### config.mk
export PLATFORM = ihp-sg13g2
export DESIGN_NAME = ifns_enc_seq
export DESIGN_NICKNAME = d
export VERILOG_FILES = /design/src/rtl/ifns_pkg.sv /design/src/rtl/ifns_digit_stage.sv /design/src/rtl/ifns_enc_seq.sv
export SDC_FILE = /design/constraint.sdc
export NUM_CORES = 1
export LEC_CHECK = 0
export BUFFER_PORTS_ARGS = -buffer_cell sg13g2_buf_2
export CORE_ASPECT_RATIO = 1.5
export CORE_MARGIN = 24
export CORE_UTILIZATION = 44
export DETAILED_ROUTE_END_ITERATION = 10
export MAX_ROUTING_LAYER = Metal4
export PLACE_DENSITY = 0.62
export SYNTH_ARGS = -nofsm -noshare
export SYNTH_HDL_FRONTEND = slang
export SYNTH_SLANG_ARGS = --single-unit
### constraint.sdc
create_clock -name clk -period 5.7 [get_ports clk]
set_input_delay 0.285 -clock clk [delete_from_list [all_inputs] [get_ports clk]]
set_output_delay 0.285 -clock clk [all_outputs]
set_load 0.02 [all_outputs]
### src/rtl/ifns_pkg.sv
// ifns_pkg: shared widths, Fibonacci weight table and FSM state type for the
// sequential IFNS encoder.
package ifns_pkg;

    localparam int DATA_W = 20;
    localparam int CODE_W = 29;

    // d29 is weighted F30 rather than following the F(k) pattern of d2..d28.
    localparam logic [DATA_W-1:0] TOP_WEIGHT = 20'd832040;
    localparam logic [4:0]        TOP_IDX    = 5'd29;

    typedef enum logic [2:0] {
        IDLE = 3'd0,
        TOP  = 3'd1,
        STEP = 3'd2,
        LAST = 3'd3,
        DONE = 3'd4
    } state_e;

    function automatic logic [DATA_W-1:0] fib(input logic [4:0] k);
        logic [DATA_W-1:0] f;
        case (k)
            5'd1:    f = 20'd1;
            5'd2:    f = 20'd1;
            5'd3:    f = 20'd2;
            5'd4:    f = 20'd3;
            5'd5:    f = 20'd5;
            5'd6:    f = 20'd8;
            5'd7:    f = 20'd13;
            5'd8:    f = 20'd21;
            5'd9:    f = 20'd34;
            5'd10:   f = 20'd55;
            5'd11:   f = 20'd89;
            5'd12:   f = 20'd144;
            5'd13:   f = 20'd233;
            5'd14:   f = 20'd377;
            5'd15:   f = 20'd610;
            5'd16:   f = 20'd987;
            5'd17:   f = 20'd1597;
            5'd18:   f = 20'd2584;
            5'd19:   f = 20'd4181;
            5'd20:   f = 20'd6765;
            5'd21:   f = 20'd10946;
            5'd22:   f = 20'd17711;
            5'd23:   f = 20'd28657;
            5'd24:   f = 20'd46368;
            5'd25:   f = 20'd75025;
            5'd26:   f = 20'd121393;
            5'd27:   f = 20'd196418;
            5'd28:   f = 20'd317811;
            5'd29:   f = 20'd514229;
            5'd30:   f = 20'd832040;
            default: f = 20'd0;
        endcase
        return f;
    endfunction

endpackage

### src/rtl/ifns_digit_stage.sv
// ifns_digit_stage: one combinational IFNS digit decision plus the remainder
// update; top_mode selects the plain greedy rule used for d29.
module ifns_digit_stage
    import ifns_pkg::*;
(
    input  logic [DATA_W-1:0] i_r,
    input  logic              i_d_prev,
    input  logic [DATA_W-1:0] i_weight,
    input  logic [DATA_W-1:0] i_upper,
    input  logic              i_top_mode,
    output logic              o_d,
    output logic [DATA_W-1:0] o_r_next
);

    // Digit rule: forced 1 at or above the next weight, forced 0 below its own
    // weight, otherwise repeat the digit above (keeps the codeword transition-safe).
    always_comb begin
        o_d = 1'b0;
        if (i_top_mode) begin
            o_d = (i_r >= i_weight);
        end else if (i_r >= i_upper) begin
            o_d = 1'b1;
        end else if (i_r < i_weight) begin
            o_d = 1'b0;
        end else begin
            o_d = i_d_prev;
        end
        o_r_next = o_d ? (i_r - i_weight) : i_r;
    end

endmodule

### src/rtl/ifns_enc_seq.sv
// ifns_enc_seq: sequential IFNS encoder, a shared digit stage walked over d29..d1.
// Defining IFNS_2DIGIT_EN chains two stages per cycle (latency 15 instead of 29).
module ifns_enc_seq
    import ifns_pkg::*;
(
    input  logic              clk,
    input  logic              rst_n,
    input  logic              in_valid,
    output logic              in_ready,
    input  logic [DATA_W-1:0] in_data,
    output logic              out_valid,
    input  logic              out_ready,
    output logic [CODE_W-1:0] out_code,
    output logic              busy
);

`ifdef IFNS_2DIGIT_EN
    localparam logic [4:0] K_DEC  = 5'd2;
    localparam logic [4:0] K_LAST = 5'd3;
`else
    localparam logic [4:0] K_DEC  = 5'd1;
    localparam logic [4:0] K_LAST = 5'd2;
`endif

    state_e            r_state;
    state_e            w_state_nxt;
    logic [DATA_W-1:0] r_rem;
    logic [4:0]        r_k;
    logic [CODE_W-1:0] r_code;
    logic              r_out_valid;
    logic              r_busy;

    logic              w_top;
    logic [4:0]        w_k0;
    logic [DATA_W-1:0] w_weight0;
    logic [DATA_W-1:0] w_upper0;
    logic              w_d_prev0;
    logic              w_d0;
    logic [DATA_W-1:0] w_r0_next;
    logic [DATA_W-1:0] w_r_last;

    // In TOP the stage index 29 addresses d29, so index-1 is its codeword bit.
    assign w_top     = (r_state == TOP);
    assign w_k0      = w_top ? TOP_IDX : r_k;
    assign w_weight0 = w_top ? TOP_WEIGHT : fib(w_k0);
    assign w_upper0  = fib(w_k0 + 5'd1);
    assign w_d_prev0 = w_top ? 1'b0 : r_code[w_k0];

    ifns_digit_stage u_stage0 (
        .i_r        (r_rem),
        .i_d_prev   (w_d_prev0),
        .i_weight   (w_weight0),
        .i_upper    (w_upper0),
        .i_top_mode (w_top),
        .o_d        (w_d0),
        .o_r_next   (w_r0_next)
    );

`ifdef IFNS_2DIGIT_EN
    logic [4:0]        w_k1;
    logic              w_d1;
    logic [DATA_W-1:0] w_r1_next;

    assign w_k1 = w_k0 - 5'd1;

    ifns_digit_stage u_stage1 (
        .i_r        (w_r0_next),
        .i_d_prev   (w_d0),
        .i_weight   (fib(w_k1)),
        .i_upper    (fib(w_k0)),
        .i_top_mode (1'b0),
        .o_d        (w_d1),
        .o_r_next   (w_r1_next)
    );

    assign w_r_last = w_r1_next;
`else
    assign w_r_last = w_r0_next;
`endif

    // Next-state logic of the encode sequencer.
    always_comb begin
        w_state_nxt = r_state;
        case (r_state)
            IDLE: begin
                if (in_valid) begin
                    w_state_nxt = TOP;
                end else begin
                    w_state_nxt = IDLE;
                end
            end
            TOP:  w_state_nxt = STEP;
            STEP: begin
                if (r_k == K_LAST) begin
                    w_state_nxt = LAST;
                end else begin
                    w_state_nxt = STEP;
                end
            end
            LAST: w_state_nxt = DONE;
            DONE: begin
                if (out_ready) begin
                    w_state_nxt = IDLE;
                end else begin
                    w_state_nxt = DONE;
                end
            end
            default: w_state_nxt = IDLE;
        endcase
    end

    // State register and registered handshake/status flags.
    always_ff @(posedge clk or negedge rst_n) begin
        if (!rst_n) begin
            r_state     <= IDLE;
            r_out_valid <= 1'b0;
            r_busy      <= 1'b0;
        end else begin
            r_state     <= w_state_nxt;
            r_out_valid <= (w_state_nxt == DONE);
            r_busy      <= (w_state_nxt == TOP) || (w_state_nxt == STEP);
        end
    end

    // Remainder, digit index and codeword accumulation.
    always_ff @(posedge clk or negedge rst_n) begin
        if (!rst_n) begin
            r_rem  <= 20'd0;
            r_k    <= 5'd0;
            r_code <= 29'd0;
        end else begin
            case (r_state)
                IDLE: begin
                    if (in_valid) begin
                        r_rem  <= in_data;
                        r_code <= 29'd0;
                    end
                end
                TOP, STEP: begin
                    r_rem                <= w_r_last;
                    r_code[w_k0 - 5'd1]  <= w_d0;
`ifdef IFNS_2DIGIT_EN
                    r_code[w_k0 - 5'd2]  <= w_d1;
`endif
                    r_k                  <= w_k0 - K_DEC;
                end
                LAST:    r_code[0] <= r_rem[0];
                default: r_rem     <= r_rem;
            endcase
        end
    end

    // in_ready must read 1 as soon as reset releases, before any clock edge.
    assign in_ready  = rst_n & (r_state == IDLE);
    assign out_valid = r_out_valid;
    assign out_code  = r_code;
    assign busy      = r_busy;

endmodule

Word-level counts from Yosys, hierarchy flattened

Memory sizes are Yosys's and may differ from the RTL's.
Index checks and enable logic that the tools add are counted.

Equality and inequality tests: 10
Add/sub/neg operators: 3
Reductions and logical operators: 9
Order comparisons: 6
Multiplexer cells: 20
Bitwise logic cells: 1

Operators by type and width:

| operator              | number |
|---|---|
| $mux W20              | 3 |
| $pmux W28 S2          | 1 |
| $ge A20 B20 Y1        | 2 |
| $pmux W20 S2          | 1 |
| $bwmux W29            | 1 |
| $mux W29              | 1 |
| $lt A20 B20 Y1        | 1 |
| $sub A20 B20 Y20      | 1 |
| $pmux W3 S5           | 1 |
| $lt A5 B6 Y1 const B  | 2 |
| $eq A3 B2 Y1 const B  | 3 |
| $mux W1               | 7 |
| $eq A3 B1 Y1 const B  | 2 |
| $eq A3 B3 Y1 const B  | 2 |
| $add A5 B1 Y5 const B | 1 |
| $bmux W1 S5           | 1 |
| $demux W1 S5          | 1 |
| $eq A5 B2 Y1 const B  | 1 |
| $ge A5 B1 Y1 const B  | 1 |
| $mux W5               | 1 |
| $sub A5 B1 Y5 const B | 1 |
| $ne A2 B2 Y1 const B  | 2 |
| $reduce_and A2 Y1     | 2 |
| $logic_not A3 Y1      | 1 |
| 9 further kinds       | 9 |

Bits in read-only memories: 1280
Word-level logic and storage cells: 58
Register bits after elaboration: 59
Input port bits: 24
Output and inout bits: 32
Memories: 2

Memory list:

| memory          | depth | width | read ports | clocked after memory_dff | wr ports | line           | text |
|---|---|---|---|---|---|---|---|
| (no name shown) | 32    | 20    | 1          | 0                        | 0        | ifns_pkg.sv:22 | `case (k)` |
| (no name shown) | 32    | 20    | 1          | 0                        | 0        | ifns_pkg.sv:22 |  |

Depth between registers and ports, before layout

Gate-level depths: netlist (run 1).
An unclocked memory read counts as a cell.

Word-level depth: 10
Gate-level depth with buffers: 21
Mapped depth without buffers: 14

By module

Synthesis (run 1) repeated with hierarchy kept, for this count alone.

Cell total of the unflattened synthesis: 905
Area, all modules: 11020.0 µm²

By module, submodules not included:

| module           | sequential area each (µm²) | cells an instance | area an instance (µm²) | times used |
|---|---|---|---|---|
| ifns_enc_seq     | 2841.4                     | 604               | 8117.1                 | 1 |
| ifns_digit_stage | 0.0                        | 301               | 2902.9                 | 1 |

Worst setup path after synthesis (run 1)

Ideal clock, no wire load.

Kind: register to register
From: reg r_state[0]
To: reg r_rem[0]
Period minus slack after synthesis: 2.356 ns
Cell stages (with the launch flop): 21
Required time: 5.581 ns
Slack: 3.344 ns
Arrival time: 2.237 ns
Path buffers: 6
Path through: dfrbpq_1 -> buf_16 -> nor2b_2 -> buf_8 -> and2_1 -> buf_4 -> a221oi_1 -> nand3_1 -> and4_1 -> a221oi_1 -> a21o_1 -> o21ai_1 -> a221oi_1 -> buf_4 -> nand3_1 -> and4_1 -> o21ai_1 -> buf_8 -> buf_16 -> a21oi_2 -> a21o_1

Longest elaborated chain between the ends: 10
Elaborated cells between the ends (all ways): 24

RTL lines:

| item                                                                     | line                | text |
|---|---|---|
| from (decl)                                                              | ifns_enc_seq.sv:25  | `state_e r_state;` |
| from (signal assigned)                                                   | ifns_enc_seq.sv:119 | `r_state <= w_state_nxt;` |
| parallel branches: the longest is 10 deep, another holds $mem_v2 Z32 W20 | -                   |  |
| to (signal assigned)                                                     | ifns_enc_seq.sv:135 | `r_rem <= in_data;` |
| to (signal assigned)                                                     | ifns_enc_seq.sv:140 | `r_rem <= w_r_last;` |
| to (signal assigned)                                                     | ifns_enc_seq.sv:148 | `default: r_rem <= r_rem;` |
| to (decl)                                                                | ifns_enc_seq.sv:27  | `logic [DATA_W-1:0] r_rem;` |

Parallel ways; which one is timed is not known. The select of a mux whose other input is x is not followed.
A chain may end at the register's enable or synchronous reset.

Worst setup path after layout (run 1)

From: reg r_k[4]
To: reg r_rem[11]

Longest elaborated chain between the ends: 9
Elaborated cells between the ends (all ways): 18

RTL lines:

| item                                                                    | line                | text |
|---|---|---|
| from (decl)                                                             | ifns_enc_seq.sv:28  | `logic [4:0] r_k;` |
| from (signal assigned)                                                  | ifns_enc_seq.sv:145 | `r_k <= w_k0 - K_DEC;` |
| $mux W5 *                                                               | ifns_enc_seq.sv:44  | `assign w_k0 = w_top ? TOP_IDX : r_k;` |
| parallel branches: the longest is 8 deep, another holds $mem_v2 Z32 W20 | -                   |  |

Mark *: on every way between the ends. The select of a mux whose other input is x is not followed.

==> results of run 1 <==
worst min-delay path: stages:
cell      delay, ns
buf_2          0.05
nand3b_1       0.06
o21ai_1        0.04
metal layers:
layer	share of wire (%)	up-vias	GRT usage [%]
Metal1	-	3500	-
Metal3	39	399	12.4
Metal5	0	-	-
Metal4	11	0	1.44
Metal2	50	3366	24.3
worst paths after layout:
check                                   from      endpoint  slack (ns)  cells after the start
min in group asynchronous              rst_n  out_code[20]        0.27                      1
worst min-delay path               out_ready     out_valid        0.18                      3
max in group asynchronous              rst_n      r_rem[1]        4.19                      6
worst min register to register  out_code[24]  out_code[24]        0.30                      2
worst max register to register        r_k[4]     r_rem[11]        1.89                     19
worst max-delay path                  r_k[4]     r_rem[11]        1.89                     19
kinds of logic after synthesis:
kind of cell / share of synthesized area (%)
XOR/XNOR: 3.00
AO/OA/AOI/OAI: 25.8
flip-flops: 24.5
buffers and inverters: 12.7
AND/OR/NAND/NOR: 31.5
multiplexers: 2.55
sequential cells by signal (all words and copies together), names as in the netlist:
| signal | flops |
|---|---|
| out_code | 29 |
| r_rem | 20 |
| r_state | 2 |
| out_valid | 1 |
| r_k | 5 |
| busy | 1 |
synthesized netlist by cell type (17+ instances only):
| master | number |
|---|---|
| a21o_1 | 19 |
| a21oi_1 | 54 |
| a221oi_1 | 27 |
| a22oi_1 | 44 |
| and2_1 | 47 |
| buf_1 | 40 |
| buf_8 | 17 |
| dfrbpq_1 | 58 |
| inv_1 | 38 |
| nand2_1 | 109 |
| nand2b_1 | 21 |
| nand3_1 | 57 |
| nor2_1 | 73 |
| nor2b_1 | 18 |
| nor3_1 | 24 |
| o21ai_1 | 148 |
metrics by stage:
stage	worst slack (ns)	hold WS, ns	instances	utilization (%)
final	1.89	0.177	1024	48.4
after floorplan	3.34	0.294	938	-
after global placement	2.03	0.296	1001	45.3
after CTS	1.94	0.155	1024	48.4
after detailed placement	1.99	0.296	1001	45.3
after global routing	1.52	0.156	1024	48.4
final cells by class:
class | instances | area, um2
clock buffer | 17 | 749
multi-input combinational | 750 | 7300
clock inverter | 6 | 32.7
timing repair buffer | 151 | 1200
sequential | 58 | 2840
inverter | 42 | 236
fill | 1657 | 13200
==> impl_metrics.py, run 1 <==
metrics = {
    "floorplan": {
        "die_y_um": 247,
        "rows": 51,
        "tap_cells": 0,
        "core_area_mm2": 0.0255,
        "die_w_um": 181,
        "pin_count": 56,
        "initial_core_util_pct": 45.5,
        "die_area_mm2": 0.0446,
    },
    "setup_path": {
        "path_max_fanout": 8,
        "critical_path.max_stage_delay_ns": 0.43,
        "cp-start-kind": "register",
        "cp-end-kind": "register",
        "cp_top_family": "compound AO/OA/AOI/OAI gates",
        "critical_path_buf_inv_count": 5,
        "cpMaxStageDelayCell": "o21ai_1",
        "critPathKind": "register to register",
        "crit_arrival_ns": 3.97,
        "required_ns": 5.87,
        "crit_chain": "buf_1, buf_1, buf_1, nand2_1, o21ai_1, a221oi_1, o21ai_1, and2_1, nand4_1, nand4_1, o21ai_1, a221oi_1, nand3_1, and4_1, o21ai_1, buf_1, buf_1, o21ai_1, a22oi_1",
    },
    "logic_synthesis": {
        "yosysTopAreaCellShare_pct": 24.5,
        "seq_area_frac_synth_pct": 24.5,
        "yosys_warnings": 1,
        "synth_nets": 962,
        "dominantRegCellSynth": "dfrbpq_1",
        "syn_inst": 938,
        "yosysTopAreaCell": "dfrbpq_1",
        "ys_top_cells_by_area": "dfrbpq_1 (24%), o21ai_1 (12%), nand2_1 (6.8%)",
        "ys_ff_latch": 58,
        "postSynthAreaPerCell_um2": 12.4,
        "yosysUniqueCellTypes": 39,
        "synthesis.area_mm2": 0.0116,
    },
    "cts": {
        "cts-root-buf": "buf_8",
        "holdBufCountCts": 0,
        "clockBufferDepth": 2,
        "cts_made_buffers": 17,
        "postCtsSetupBuffers": 0,
        "cts_tree": "built",
        "clk_pin_slew_ns": 0.03,
        "cts_resized": 0,
        "clock_latency_ns": 0.30,
        "htreeDepth": 4,
        "cts.sinks": 58,
    },
    "drt": {
        "wl_metal3_um": 11900,
        "via_per_inst": 7.09,
        "finalWirelength_um": 30400,
        "first_iter_violations": 584,
        "post_drt_wl_per_cell_um": 29.7,
        "ant_nets": 0,
        "drc": 0,
        "firstDrtPassIters": 5,
        "wl_metal2_um": 15200,
        "metal4_length_um": 3200,
        "vias": 7265,
    },
    "cells_and_area": {
        "most-common-layout-cells": "o21ai_1 (148), nand2_1 (109), buf_1 (96)",
        "final_common_cell": "o21ai_1",
        "nets": 1044,
        "area_delta_synth_final_pct": 6.36,
        "final_cell_area_mm2": 0.0124,
        "drive_gt1_share_pct": 9.28,
        "antenna_cells": 0,
    },
    "timing": {
        "finalCritPeriodShare_pct": 66.8,
        "min_period_ns": 3.81,
        "fmax_mhz": 263,
        "worstMarginPinSlew_ns": 0.525,
        "drv_fanout": 1,
        "tns_ns": 0,
        "clock_skew_ns": 0.00731,
        "rsz0062_at_grt": "false",
        "slew-limit-headroom_pct": 79.0,
        "setup_viol": 0,
        "slew_viol_final": 0,
        "final_hold_viol_count": 0,
    },
    "status": {
        "violations": "fanout limit",
        "run_status": "finished, violations left",
    },
    "place": {
        "port_buffers": 55,
        "dp_hpwl_um": 24500,
        "dpl_cell_area_mm2": 0.0116,
        "place.gp.congestion": 0.690,
    },
    "flow_run": {
        "maxCapViolCount": 0,
    },
    "global_route": {
        "first_global_vias": 6853,
        "grt_pass1_wl_um": 46800,
        "gr-usage-all-layers_pct": 12.7,
        "grt.overflow.total": 0,
        "grt_max_degree": 17,
        "antenna_found_initial": 0,
    },
    "worst_hold_path": {
        "hold_path_class": "input pin to register",
    },
}
Power of run 1 is not shown: default switching activity piles up to over one toggle a cycle in this logic, so the estimate is an artifact.
==> run 2: changes to the inputs <==
--- a/config.mk
+++ b/config.mk
@@ -5,13 +5,14 @@
 export SDC_FILE = /design/constraint.sdc
 export NUM_CORES = 1
 export LEC_CHECK = 0
+export ABC_AREA = 1
 export BUFFER_PORTS_ARGS = -buffer_cell sg13g2_buf_2
 export CORE_ASPECT_RATIO = 1.5
 export CORE_MARGIN = 24
 export CORE_UTILIZATION = 44
 export DETAILED_ROUTE_END_ITERATION = 10
 export MAX_ROUTING_LAYER = Metal4
-export PLACE_DENSITY = 0.62
+export PLACE_DENSITY = 0.63
 export SYNTH_ARGS = -nofsm -noshare
 export SYNTH_HDL_FRONTEND = slang
 export SYNTH_SLANG_ARGS = --single-unit
==> constraint.sdc (replaced) <==
create_clock -name clk -period 3.95 [get_ports clk]
set_input_delay 0.1975 -clock clk [delete_from_list [all_inputs] [get_ports clk]]
set_output_delay 0.1975 -clock clk [all_outputs]
set_load 0.02 [all_outputs]
==> run 2 against run 1 <==
  * The flow still finishes with violations (fanout limit)
  * Via count decreased by 15%
  * First-iteration DRC count fell by 26%
  * Register-to-register slack worse by 1.5 ns
  * Synthesized cell count down 10%
  * Sequential share of layout area up 3.2 points
  * Non-clock buffer count decreased by 21
  * Clock skew rose by 0.014 ns
  * Cell count down 6.2%
  * Worst setup slack worse by 1.5 ns
  * Critical endpoint is now r_rem[2]
  * Highest routed layer unchanged
==> impl_metrics.py, run 2 <==
metrics = {
    "place": {
        "dpl_cell_area_mm2": 0.00994,
        "dp_hpwl_um": 20600,
        "place.gp.congestion": 0.733,
        "port_buffers": 55,
    },
    "cells_and_area": {
        "ff_latch_area_mm2": 0.00284,
        "final_common_cell": "nand2_1",
        "multiInputGateArea_mm2": 0.00548,
        "antenna_cells": 0,
        "nets": 981,
        "final_cell_area_mm2": 0.0108,
        "area_delta_synth_final_pct": 15.4,
        "fillers": 1285,
        "most-common-layout-cells": "nand2_1 (153), inv_1 (116), o21ai_1 (102)",
        "drive_gt1_share_pct": 11.9,
        "largest_reg_flops": 29,
    },
    "cts": {
        "clk_pin_slew_ns": 0.03,
        "htreeDepth": 4,
        "cts-root-buf": "buf_8",
        "holdBufCountCts": 0,
        "cts_made_buffers": 17,
        "cts_tree": "built",
        "clockBufferDepth": 2,
        "cts.sinks": 58,
        "clock_latency_ns": 0.30,
    },
    "global_route": {
        "grt.overflow.total": 0,
        "metal3_usage_pct": 12.5,
        "gr-usage-all-layers_pct": 12.3,
        "antenna_found_initial": 0,
        "first_global_vias": 5840,
        "grt_max_degree": 17,
        "metal2_usage_pct": 22.4,
        "grt_pass1_wl_um": 38100,
        "gr-usage-metal4_pct": 1.83,
        "gr-max-usage-layer": "Metal2",
    },
    "worst_hold_path": {
        "holdPathStages": 3,
        "min_from": "in_data[0]",
        "hold_path_class": "input pin to register",
        "worstHoldEndpoint": "r_rem[0]",
    },
    "timing": {
        "slew_viol_final": 0,
        "min_period_ns": 3.52,
        "drv_fanout": 1,
        "final_hold_viol_count": 0,
        "slew-limit-headroom_pct": 84.4,
        "whs_ns": 0.103,
        "fmax_mhz": 284,
        "setup_viol": 0,
        "finalCritPeriodShare_pct": 89.2,
        "clock_skew_ns": 0.0214,
        "tns_ns": 0,
        "worstMarginPinSlew_ns": 0.391,
        "rsz0062_at_grt": "false",
    },
    "drt": {
        "ant_nets": 0,
        "post_drt_wl_per_cell_um": 25.8,
        "via_per_inst": 6.45,
        "drc": 0,
        "finalWirelength_um": 24800,
        "vias": 6202,
        "first_iter_violations": 434,
        "firstDrtPassIters": 5,
    },
    "setup_path": {
        "crit_arrival_ns": 3.70,
        "cp-end-kind": "register",
        "cp-start-kind": "register",
        "critPathKind": "register to register",
        "r2r_end": "r_rem[2]",
        "cpMaxStageDelayCell": "dfrbpq_1",
        "crit_start": "out_valid",
        "reg2reg_from": "out_valid",
        "r2r_cells": 35,
        "required_ns": 4.13,
        "crit_path_frequent_cell": "nand2_2",
        "path_max_fanout": 8,
        "reg2reg_slack_ns": 0.43,
        "critical_path.max_stage_delay_ns": 0.28,
    },
    "logic_synthesis": {
        "ys_top_cells_by_area": "dfrbpq_1 (30%), nand2_1 (12%), o21ai_1 (9.9%)",
        "dominantRegCellSynth": "dfrbpq_1",
        "yosysTopAreaCellShare_pct": 30.3,
        "yosysUniqueCellTypes": 29,
        "synth_nets": 868,
        "ys_ff_latch": 58,
        "syn_inst": 844,
        "synthesis.area_mm2": 0.00939,
        "yosysTopAreaCell": "dfrbpq_1",
        "postSynthAreaPerCell_um2": 11.1,
        "synth_most_common_cell": "nand2_1",
        "synth_commonest_cells": "nand2_1 (154), inv_1 (110), o21ai_1 (102)",
        "yosys_warnings": 1,
        "seq_area_frac_synth_pct": 30.3,
    },
    "floorplan": {
        "pin_count": 56,
        "die_y_um": 227,
        "initial_core_util_pct": 45.4,
        "die_area_mm2": 0.0380,
        "core_area_mm2": 0.0207,
        "tap_cells": 0,
        "rows": 46,
        "die_w_um": 167,
    },
    "flow_run": {
        "maxCapViolCount": 0,
    },
    "status": {
        "violations": "fanout limit",
        "run_status": "finished, violations left",
    },
}
run 2: layout make-up:
cell class	count	area share [%]
clock buffer	17	6.92
clock inverter	6	0.302
inverter	115	5.93
multi-input combinational	635	50.6
sequential	58	26.2
timing repair buffer	130	9.97
run 2: through the flow:
| stage | instances | util [%] | setup WS (ns) |
|---|---|---|---|
| detailed placement | 927 | 48.0 | 0.383 |
| floorplan | 844 | - | 1.07 |
| CTS | 950 | 51.8 | 0.334 |
| global placement | 927 | 48.0 | 0.407 |
| finish | 961 | 52.3 | 0.427 |
| global route | 961 | 52.3 | 0.0280 |
run 2: layer usage:
layer / share of wire, % / routed length [um]
Metal2: 47 / 11600
Metal3: 39 / 9780
Metal5: 0 / 0
Metal4: 14 / 3400
run 2: logic make-up (layout without fill, tap and decap cells):
| logic type | count (synthesis) | after routing | synth area share (%) |
|---|---|---|---|
| XOR/XNOR | 6 | 6 | 0.928 |
| AO/OA/AOI/OAI | 210 | 210 | 21.0 |
| AND/OR/NAND/NOR | 419 | 419 | 36.5 |
| buffers and inverters | 151 | 268 | 11.3 |
| flip-flops | 58 | 58 | 30.3 |
run 2: what timing repair did:
action | CTS | global route
setup buffers | 0 | 11
endpoints found under the setup margin | 0 | 35
gates resized for setup | 0 | 2
run 2: how the worst max path moves through the flow:
stage	endpoint	slack (ns)	depth (start not counted)
2_1_floorplan	out_code[20]	1.07	35
6_report	r_rem[2]	0.43	35
3_5_place_dp	r_rem[5]	0.38	30
3_3_place_gp	r_rem[3]	0.41	31
4_1_cts	r_rem[5]	0.33	30
5_1_grt	out_code[18]	0.03	33
run 2: worst max-delay path: cells and delay by family, from the launching register on:
| kind | cells | cell delay [ns] |
|---|---|---|
| and+or+nand+nor | 23 | 1.92 |
| AOI/OAI and AO/OA | 4 | 0.50 |
| buffers and inverters | 8 | 0.69 |
| DFF | 1 | 0.28 |
Power of run 2 is left out for the same reason.
==> run 3: changes to the inputs <==
--- a/config.mk
+++ b/config.mk
@@ -13,6 +13,9 @@
 export DETAILED_ROUTE_END_ITERATION = 10
 export MAX_ROUTING_LAYER = Metal4
 export PLACE_DENSITY = 0.63
+export RECOVER_POWER = 25
+export SETUP_SLACK_MARGIN = 0.1
+export SKIP_LAST_GASP = 1
 export SYNTH_ARGS = -nofsm -noshare
 export SYNTH_HDL_FRONTEND = slang
 export SYNTH_SLANG_ARGS = --single-unit
==> run 3 against run 2 <==
  * The flow still finishes with violations (fanout limit)
  * Maximum frequency decreased by 0.27%
  * Clock skew increased by 0.00060 ns
  * Global-route usage unchanged
  * Sequential share of layout area decreased by 0.061 points
  * First-iteration DRC count increased by 11%
  * Wire length increased by 0.37%
  * Critical path depth decreased by 2
  * Die area unchanged
==> impl_metrics.py, run 3 (synthesis results as in run 2) <==
metrics = {
    "cts": {
        "holdBufCountCts": 0,
        "cts_made_buffers": 17,
        "clock_latency_ns": 0.30,
        "htreeDepth": 4,
        "cts-root-buf": "buf_8",
        "cts.sinks": 58,
        "clk_pin_slew_ns": 0.03,
        "cts_tree": "built",
        "clockBufferDepth": 2,
    },
    "flow_run": {
        "maxCapViolCount": 0,
    },
    "setup_path": {
        "cp-end-kind": "register",
        "reg2reg_slack_ns": 0.42,
        "path_max_fanout": 7,
        "required_ns": 4.13,
        "reg2reg_from": "out_valid",
        "critical_path.max_stage_delay_ns": 0.28,
        "crit_path_frequent_cell": "nand2_2",
        "cp-start-kind": "register",
        "critPathKind": "register to register",
        "r2r_end": "r_rem[2]",
        "cpMaxStageDelayCell": "dfrbpq_1",
        "r2r_cells": 33,
        "crit_arrival_ns": 3.71,
    },
    "global_route": {
        "first_global_vias": 5840,
        "antenna_found_initial": 0,
        "grt_pass1_wl_um": 38100,
        "grt.overflow.total": 0,
        "gr-usage-all-layers_pct": 12.3,
        "grt_max_degree": 17,
    },
    "floorplan": {
        "tap_cells": 0,
        "pin_count": 56,
        "die_w_um": 167,
        "core_area_mm2": 0.0207,
        "rows": 46,
        "die_area_mm2": 0.0380,
        "die_y_um": 227,
        "initial_core_util_pct": 45.4,
    },
    "cells_and_area": {
        "nets": 984,
        "final_common_cell": "nand2_1",
        "antenna_cells": 0,
        "drive_gt1_share_pct": 11.9,
        "most-common-layout-cells": "nand2_1 (152), inv_1 (116), o21ai_1 (102)",
        "largest_reg_flops": 29,
        "fillers": 1283,
        "area_delta_synth_final_pct": 15.6,
    },
    "timing": {
        "min_period_ns": 3.53,
        "drv_fanout": 1,
        "setup_viol": 0,
        "rsz0062_at_grt": "false",
        "slew_viol_final": 0,
        "clock_skew_ns": 0.0220,
        "slew-limit-headroom_pct": 84.2,
        "final_hold_viol_count": 0,
        "tns_ns": 0,
        "worstMarginPinSlew_ns": 0.395,
        "finalCritPeriodShare_pct": 89.4,
        "fmax_mhz": 283,
    },
    "worst_hold_path": {
        "min_from": "in_data[0]",
        "hold_path_class": "input pin to register",
        "holdPathStages": 3,
        "worstHoldEndpoint": "r_rem[0]",
    },
    "place": {
        "port_buffers": 55,
        "dp_hpwl_um": 20600,
        "place.gp.congestion": 0.733,
    },
    "drt": {
        "ant_nets": 0,
        "first_iter_violations": 482,
        "firstDrtPassIters": 5,
        "post_drt_wl_per_cell_um": 25.8,
        "wl_metal3_um": 9820,
        "drc": 0,
        "metal4_length_um": 3430,
        "vias": 6256,
        "via_per_inst": 6.49,
        "finalWirelength_um": 24900,
        "wl_metal2_um": 11700,
    },
    "status": {
        "violations": "fanout limit",
        "run_status": "finished, violations left",
    },
}
[run 3: changes by cell type in the layout (fill, tap and decap cells not counted)]
cell,before,now
buf_1,67,70
nand2_1,153,152
nand2_2,16,17
[run 3: worst max-delay path, delay by kind of cell, from the launching register on]
| kind | cells | cell delay [ns] |
|---|---|---|
| simple gates | 19 | 1.59 |
| buf+inv | 9 | 0.85 |
| compound gates | 4 | 0.51 |
| flops | 1 | 0.28 |
| xor+xnor | 1 | 0.17 |
[run 3: worst max-delay path by stage]
stage                          start            to  slack (ns)  depth (start not counted)
after global placement     out_valid      r_rem[3]        0.41                         31
after detailed placement   out_valid      r_rem[5]        0.38                         30
after CTS                  out_valid      r_rem[5]        0.33                         30
after floorplan            out_valid  out_code[20]        1.07                         35
final                      out_valid      r_rem[2]        0.42                         33
after global routing      r_state[0]      r_rem[9]        0.09                         32
[run 3: layout make-up]
cell class | instances | area, um2 | area share [%]
multi-input combinational | 635 | 5490 | 50.6
clock inverter | 6 | 32.7 | 0.301
inverter | 115 | 642 | 5.92
clock buffer | 17 | 749 | 6.90
sequential | 58 | 2840 | 26.2
timing repair buffer | 133 | 1100 | 10.1
[run 3: metrics by stage]
step                setup slack [ns]  hold slack (ns)  util, %  std cells  cell area (um2)
finish                         0.418            0.103     52.4        964            10900
global route                  0.0889           0.0509     52.4        964            10900
CTS                            0.334           0.0894     51.8        950            10700
detailed placement             0.383            0.303     48.0        927             9940
global placement               0.407            0.303     48.0        927             9940
floorplan                       1.07            0.277        -        844             9390
[run 3: what timing repair did]
action                                  4_1_cts  5_1_grt
endpoints found under the setup margin        0       48
gates resized for setup                       0        3
setup buffers                                 0       14
[run 3: routing by layer]
| metal | global-route usage (%) | part of all wire, % | vias up |
|---|---|---|---|
| Metal1 | - | - | 3046 |
| Metal4 | 1.83 | 14 | 0 |
| Metal5 | - | 0 | - |
| Metal3 | 12.5 | 39 | 395 |
| Metal2 | 22.4 | 47 | 2815 |
Power of run 3 is left out for the same reason.
